--- src/rtl/fix_pkg.sv ---
// Shared FIX protocol constants and the transmit checksum FSM state type.
package fix_pkg;

  localparam logic [7:0] FIX_SOH       = 8'h01;
  localparam logic [7:0] FIX_ASCII_0   = 8'h30;
  localparam logic [7:0] FIX_EQ        = 8'h3D;
  localparam logic [7:0] FIX_CSUM_TAG0 = 8'h31;
  localparam logic [7:0] FIX_CSUM_TAG1 = 8'h30;

  // Trailer "10=NNN<SOH>" is seven bytes, indexed 0..6.
  localparam logic [2:0] TRAIL_LAST_IDX = 3'd6;

  typedef enum logic {
    S_BODY  = 1'b0,
    S_TRAIL = 1'b1
  } csum_tx_state_t;

endpackage

--- src/rtl/fix_csum_trailer_bin2dec3.sv ---
// Combinational 8-bit binary to three ASCII decimal digits (hundreds, tens, units).
module bin2dec3
  import fix_pkg::*;
(
  input  logic [7:0] value,
  output logic [7:0] hundreds,
  output logic [7:0] tens,
  output logic [7:0] units
);

  logic [1:0] hund_d;
  logic [3:0] tens_d;
  logic [7:0] rem_h;
  logic [7:0] rem_t;
  logic       tens_found;

  // Compare-and-subtract keeps this divider-free: 200/100 first, then 90..10.
  always_comb begin
    hund_d     = 2'd0;
    rem_h      = value;
    tens_d     = 4'd0;
    rem_t      = 8'd0;
    tens_found = 1'b0;

    if (value >= 8'd200) begin
      hund_d = 2'd2;
      rem_h  = value - 8'd200;
    end else if (value >= 8'd100) begin
      hund_d = 2'd1;
      rem_h  = value - 8'd100;
    end

    rem_t = rem_h;
    for (int k = 9; k >= 1; k--) begin
      if (!tens_found && (rem_h >= 8'(k * 10))) begin
        tens_found = 1'b1;
        tens_d     = 4'(k);
        rem_t      = rem_h - 8'(k * 10);
      end
    end
  end

  assign hundreds = FIX_ASCII_0 + {6'd0, hund_d};
  assign tens     = FIX_ASCII_0 + {4'd0, tens_d};
  assign units    = FIX_ASCII_0 + rem_t;

endmodule

--- src/rtl/fix_csum_trailer.sv ---
// Transmit FIX checksum: passes the body through and appends "10=NNN<SOH>".
// Optional FIX_CSUM_MON_EN adds checksum_o / csum_done_o monitor ports.
module fix_csum_trailer
  import fix_pkg::*;
(
  input  logic       clk,
  input  logic       rst_n,
  input  logic [7:0] data_i,
  input  logic       valid_i,
  input  logic       last_i,
  output logic       ready_o,
  output logic [7:0] data_o,
  output logic       valid_o,
  output logic       last_o,
  input  logic       ready_i
`ifdef FIX_CSUM_MON_EN
  ,
  output logic [7:0] checksum_o,
  output logic       csum_done_o
`endif
);

  csum_tx_state_t state, state_nxt;
  logic [7:0] sum;
  logic [7:0] csum;
  logic [2:0] idx;
  logic       run;

  logic       body_beat;
  logic       trail_adv;
  logic       trail_done;
  logic [7:0] dig_h;
  logic [7:0] dig_t;
  logic [7:0] dig_u;
  logic [7:0] trail_byte;

  assign body_beat  = run && (state == S_BODY) && valid_i && ready_i;
  assign trail_adv  = run && (state == S_TRAIL) && ready_i;
  assign trail_done = trail_adv && (idx == TRAIL_LAST_IDX);

  bin2dec3 u_bin2dec3 (
    .value    (csum),
    .hundreds (dig_h),
    .tens     (dig_t),
    .units    (dig_u)
  );

  always_ff @(posedge clk or negedge rst_n) begin
    if (!rst_n) begin
      state <= S_BODY;
      run   <= 1'b0;
    end else begin
      state <= state_nxt;
      run   <= 1'b1;
    end
  end

  // The running sum clears on the closing beat so a new body can start right after the trailer.
  always_ff @(posedge clk or negedge rst_n) begin
    if (!rst_n) begin
      sum  <= 8'd0;
      csum <= 8'd0;
      idx  <= 3'd0;
    end else begin
      if (body_beat) begin
        if (last_i) begin
          csum <= sum + data_i;
          sum  <= 8'd0;
          idx  <= 3'd0;
        end else begin
          sum <= sum + data_i;
        end
      end else if (trail_adv) begin
        idx <= trail_done ? 3'd0 : idx + 3'd1;
      end
    end
  end

  always_comb begin
    state_nxt = state;
    case (state)
      S_BODY:  if (body_beat && last_i) state_nxt = S_TRAIL;
      S_TRAIL: if (trail_done)          state_nxt = S_BODY;
      default: state_nxt = S_BODY;
    endcase
  end

  always_comb begin
    trail_byte = FIX_SOH;
    case (idx)
      3'd0:    trail_byte = FIX_CSUM_TAG0;
      3'd1:    trail_byte = FIX_CSUM_TAG1;
      3'd2:    trail_byte = FIX_EQ;
      3'd3:    trail_byte = dig_h;
      3'd4:    trail_byte = dig_t;
      3'd5:    trail_byte = dig_u;
      default: trail_byte = FIX_SOH;
    endcase
  end

  // Until the first edge after reset release every handshake output stays quiet.
  always_comb begin
    ready_o = 1'b0;
    valid_o = 1'b0;
    last_o  = 1'b0;
    data_o  = 8'h00;
    if (run) begin
      case (state)
        S_BODY: begin
          data_o  = data_i;
          valid_o = valid_i;
          ready_o = ready_i;
        end
        S_TRAIL: begin
          data_o  = trail_byte;
          valid_o = 1'b1;
          last_o  = (idx == TRAIL_LAST_IDX);
        end
        default: ;
      endcase
    end
  end

`ifdef FIX_CSUM_MON_EN
  assign checksum_o  = csum;
  assign csum_done_o = trail_done;
`endif

endmodule

--- config.mk ---
export PLATFORM = asap7
export DESIGN_NAME = fix_csum_trailer
export DESIGN_NICKNAME = d
export VERILOG_FILES = /design/src/rtl/fix_pkg.sv /design/src/rtl/fix_csum_trailer_bin2dec3.sv /design/src/rtl/fix_csum_trailer.sv
export SDC_FILE = /design/constraint.sdc
export NUM_CORES = 1
export LEC_CHECK = 0
export CAP_MARGIN = 20
export CELL_PAD_IN_SITES_DETAIL_PLACEMENT = 1
export CELL_PAD_IN_SITES_GLOBAL_PLACEMENT = 1
export CORE_UTILIZATION = 40
export CORNER = TC
export CTS_CLUSTER_DIAMETER = 25
export DETAILED_ROUTE_END_ITERATION = 7
export DONT_BUFFER_PORTS = 1
export PLACE_DENSITY_LB_ADDON = 0.1
export SLEW_MARGIN = 25
export SYNTH_ARGS = -nofsm -noshare
export SYNTH_HDL_FRONTEND = slang
export SYNTH_SLANG_ARGS = --single-unit
--- constraint.sdc ---
# times in ps, capacitances in fF
create_clock -name clk -period 1135 [get_ports clk]
set_clock_uncertainty 10 [all_clocks]
set_input_delay 56.75 -clock clk [delete_from_list [all_inputs] [get_ports clk]]
set_output_delay 56.75 -clock clk [all_outputs]
set_load 5 [all_outputs]
==> summary.log <==
[synthesis] number of flip-flops and latches in the synthesized netlist 21
[clock_network] clock tree from TritonCTS done
[worst_setup_path] CP cell instances INVx2 -> OR4x1 -> AO21x1 -> AND3x1 -> AO32x1 -> OR4x2 -> XNOR2x1 -> OR4x1 -> AOI221x1
[placed_design] number of buffers added on ports 0
[pwr] power density relative to cell area 6820 nW/um2
[pwr] peak supply drop 1.39 mV
[pwr] Leakage 24.6 nW
[clock_network] CTS clock-pin slew for the worst setup and hold paths 39 ps
[drt] wire length on M2 319 um
[floorplan] initial standard-cell utilization of the core 41.5%
[global_route] highest-utilization routing layer at the global route stage M2
[sta] Worst Tran Pin Value 170 ps
[worst_setup_path] maximum fanout along the worst path 17
[worst_setup_path] Worst path max stage delay 132 ps
[clock_network] number of CTS-inserted buffers 3
[synthesis] distinct cell type count of the synthesized netlist 44
[global_route] GR Util M2 16.4%
[synthesis] cell types occupying the most area after synthesis DFFASRHQNx1_ASAP7_75t_R 22%, AO21x1_ASAP7_75t_R 7.6%, AND3x1_ASAP7_75t_R 5.9%
[worst_setup_path] R2R Path Start sum[0]
[worst_setup_path] Worst setup SP type flip-flop
[drt] detailed-route wire length per cell 2.15 um
[synthesis] average footprint of a synthesized cell 0.123 um2
[drt] WL M4 60 um
[global_route] final global-route overflow total 0
[sta] Slew Viols, Final 0
[worst_setup_path] critical path arrival 555 ps
[sta] RSZ-0062 raised after global routing no
[clock_network] H-tree levels 1
[worst_setup_path] buffering stage count on the worst path with inverters included 1
[synthesis] Synth Instances 291
[drt] DRT Wirelength 788 um
[synthesis] synthesized cell area 35.8 um2
[layout] final cell count without fillers 367
[layout] count of fill cells added during filler insertion 589
[global_route] GR Layer Usage M4 1.95%
[drt] Initial DRC Count 111
[placed_design] last weighted congestion value of the routability-driven placer 0.549
[worst_setup_path] CP Class reg -> out
[synthesis] Async SR Flop Fraction 100%
[drt] amount of wire on M3 after detailed routing 397 um
[clock_network] clock latency of the later-clocked register in the worst-skew pair 49 ps
[global_route] global-route wire length before repair 1.27 mm
[floorplan] area of the core region 86.3 um2
[synthesis] most used flip-flop cell after synthesis DFFASRHQNx1_ASAP7_75t_R
[floorplan] number of rows created at floorplan 34
[worst_setup_path] R2R setup slack 684 ps
[layout] diodes inserted 0
[sta] Period minus WS final 622 ps
[drt] ratio of routed vias to standard cells 7.49
[layout] post-synthesis to final-layout area growth 1.75%
[sta] Final Hold Vio Count 0
[clock_network] largest buffer count on any clock path 2
[worst_setup_path] capture instance of the worst register-to-register path sum[7]
[drt] number of iterations in the first detailed-routing pass 2
[synthesis] fraction of synthesized cell area taken by the top area cell type 22.2%
[drt] DRC viols 0
[worst_setup_path] crit path capture type primary output
[floorplan] top-level port count 24
[layout] Final nets 319
[worst_setup_path] CP required 1068 ps
[sta] Achievable Freq 1.61 GHz
[global_route] maximum number of pins on one net before global-route repair 22
[placed_design] HPWL reported at the end of detailed placement 599 um
[placed_design] placed cell count 361
[drt] count of nets left with antenna violations after detail routing 0
[worst_setup_path] Crit-path slowest cell DFFASRHQNx1_ASAP7_75t_R
[synthesis] post-synthesis sequential area ratio 22.2%
[synthesis] Yosys top cell by area DFFASRHQNx1_ASAP7_75t_R
[worst_hold_path] Hold/Removal Path Class in -> async
[sta] total negative slack for setup checks 0 ps
[sta] post-route fraction of the period consumed by the critical path 54.8%
[global_route] routing usage on M3 15.2%
[global_route] All-Layer GR Usage 7.21%
[layout] share of layout cells above drive strength 1 21.4%
[floorplan] Die Width 11.5 um
[flow_run] Max Cap Violations 0
[global_route] vias in the first global route 2541
[sta] # setup viols final 0
[clock_network] buffer count from post-CTS setup fixing 0
[drt] Via Count 2748
[sta] relative max-transition margin 47.0%
[worst_setup_path] Worst Reg2Reg Path Length in Cells 15
[clock_network] clock root buffer master BUFx2_ASAP7_75t_R
[floorplan] height of the chip 11.5 um
[worst_setup_path] most used cell along the critical path OR4x1_ASAP7_75t_R
[synthesis] total number of yosys warnings 1
[clock_network] # clock sinks 21
[run_status] outcome complete, no violations
[worst_setup_path] kind of cell adding the most delay to the critical path simple AND/OR/NAND/NOR gates
[floorplan] die footprint 131 um2
[power by group]
part	internal, W	switching (W)
sequential	0.0000345	0.0000242
combinational	0.0000825	0.0000939
clock	0.00000642	0.00000703
[Yosys cell counts (2+ instances only)]
library cell	instances
AO32x1_ASAP7_75t_R	9
XNOR2x2_ASAP7_75t_R	3
AND3x2_ASAP7_75t_R	3
AND4x1_ASAP7_75t_R	3
AND2x2_ASAP7_75t_R	11
AND5x1_ASAP7_75t_R	2
AOI21x1_ASAP7_75t_R	12
AO221x1_ASAP7_75t_R	4
FAx1_ASAP7_75t_R	6
INVx1_ASAP7_75t_R	37
NAND2x1_ASAP7_75t_R	11
BUFx2_ASAP7_75t_R	3
OA21x2_ASAP7_75t_R	15
NOR2x1_ASAP7_75t_R	6
NOR3x1_ASAP7_75t_R	2
DFFASRHQNx1_ASAP7_75t_R	21
OR4x1_ASAP7_75t_R	6
AO31x2_ASAP7_75t_R	2
BUFx3_ASAP7_75t_R	3
BUFx4f_ASAP7_75t_R	3
BUFx6f_ASAP7_75t_R	4
AO211x2_ASAP7_75t_R	2
BUFx12f_ASAP7_75t_R	5
OA211x2_ASAP7_75t_R	9
AOI211x1_ASAP7_75t_R	2
AO21x1_ASAP7_75t_R	31
OR2x2_ASAP7_75t_R	5
OA31x2_ASAP7_75t_R	2
OAI21x1_ASAP7_75t_R	14
OR3x1_ASAP7_75t_R	18
AND3x1_ASAP7_75t_R	24
[area by class of cell]
type	instances	area [um2]	share of cell area, %
Multi-Input combinational cell	212	23.3	63.9
Clock buffer	4	0.423	1.16
Tie cell	22	0.962	2.64
Timing Repair Buffer	2	0.146	0.400
Sequential cell	21	7.96	21.8
Inverter	38	1.68	4.60
Tap cell	68	1.98	5.44
[metal layers]
layer / vias to the layer above / share of wire, %
M2: 1591 / 40
M1: 1020 / -
M5: 0 / 1.3
M4: 7 / 7.6
M3: 130 / 50
M7: - / 0
M6: 0 / 0
[how the worst max path moves through the flow]
stage                  from        end  slack (ps)  cells past startpoint
floorplan           csum[6]  data_o[1]         657                     11
detailed placement  csum[6]  data_o[1]         575                      9
CTS                 csum[7]  data_o[1]         513                      9
global route        csum[7]  data_o[1]         492                      9
global placement    csum[7]  data_o[1]         577                      9
finish              csum[7]  data_o[1]         513                      9
[stage by stage]
step | hold slack, ps | setup WS, ps | util [%] | power [W] | area [um2]
3_3_place_gp | 25.9 | 577 | 41.6 | 0.000235 | 35.9
2_1_floorplan | 25.6 | 657 | - | 0.000235 | 36.7
4_1_cts | 2.71 | 513 | 42.2 | 0.000249 | 36.4
6_report | 3.63 | 513 | 42.2 | 0.000249 | 36.4
3_5_place_dp | 25.9 | 575 | 41.6 | 0.000234 | 35.9
5_1_grt | 1.84 | 492 | 42.2 | 0.000259 | 36.4
[flip-flops by register name (all words and copies together), names as in the netlist]
| register | flops |
|---|---|
| state | 1 |
| idx | 3 |
| csum | 8 |
| sum | 8 |
| run | 1 |
[cell families (layout without fill, tap and decap cells)]
family,after synthesis,count (layout),synth area share [%]
buffers and inverters,57,44,12.6
XOR/XNOR,6,6,2.77
AO/OA/AOI/OAI,105,105,34.0
flip-flops,21,21,22.2
adder cells (fa/ha/maj),6,6,3.42
AND/OR/NAND/NOR,95,95,24.9
other,1,22,0.122
[timing repair]
action	CTS	global route
gates resized for setup	0	0
hold endpoints to repair	26	0
hold buffers	2	0
[layout by cell type, fill, tap and decap left out, drive strengths merged, types with 7 or more instances in the layout]
| cell | count |
|---|---|
| INV | 38 |
| AO21 | 31 |
| AND3 | 27 |
| TIEHI | 22 |
| DFFASRHQN | 21 |
| OR3 | 18 |
| OA21 | 15 |
| OAI21 | 14 |
| AOI21 | 12 |
| AND2 | 12 |
| NAND2 | 11 |
| OA211 | 9 |
| AO32 | 9 |
| NOR2 | 7 |
| OR4 | 7 |
Power figures use the tool's default switching activity.
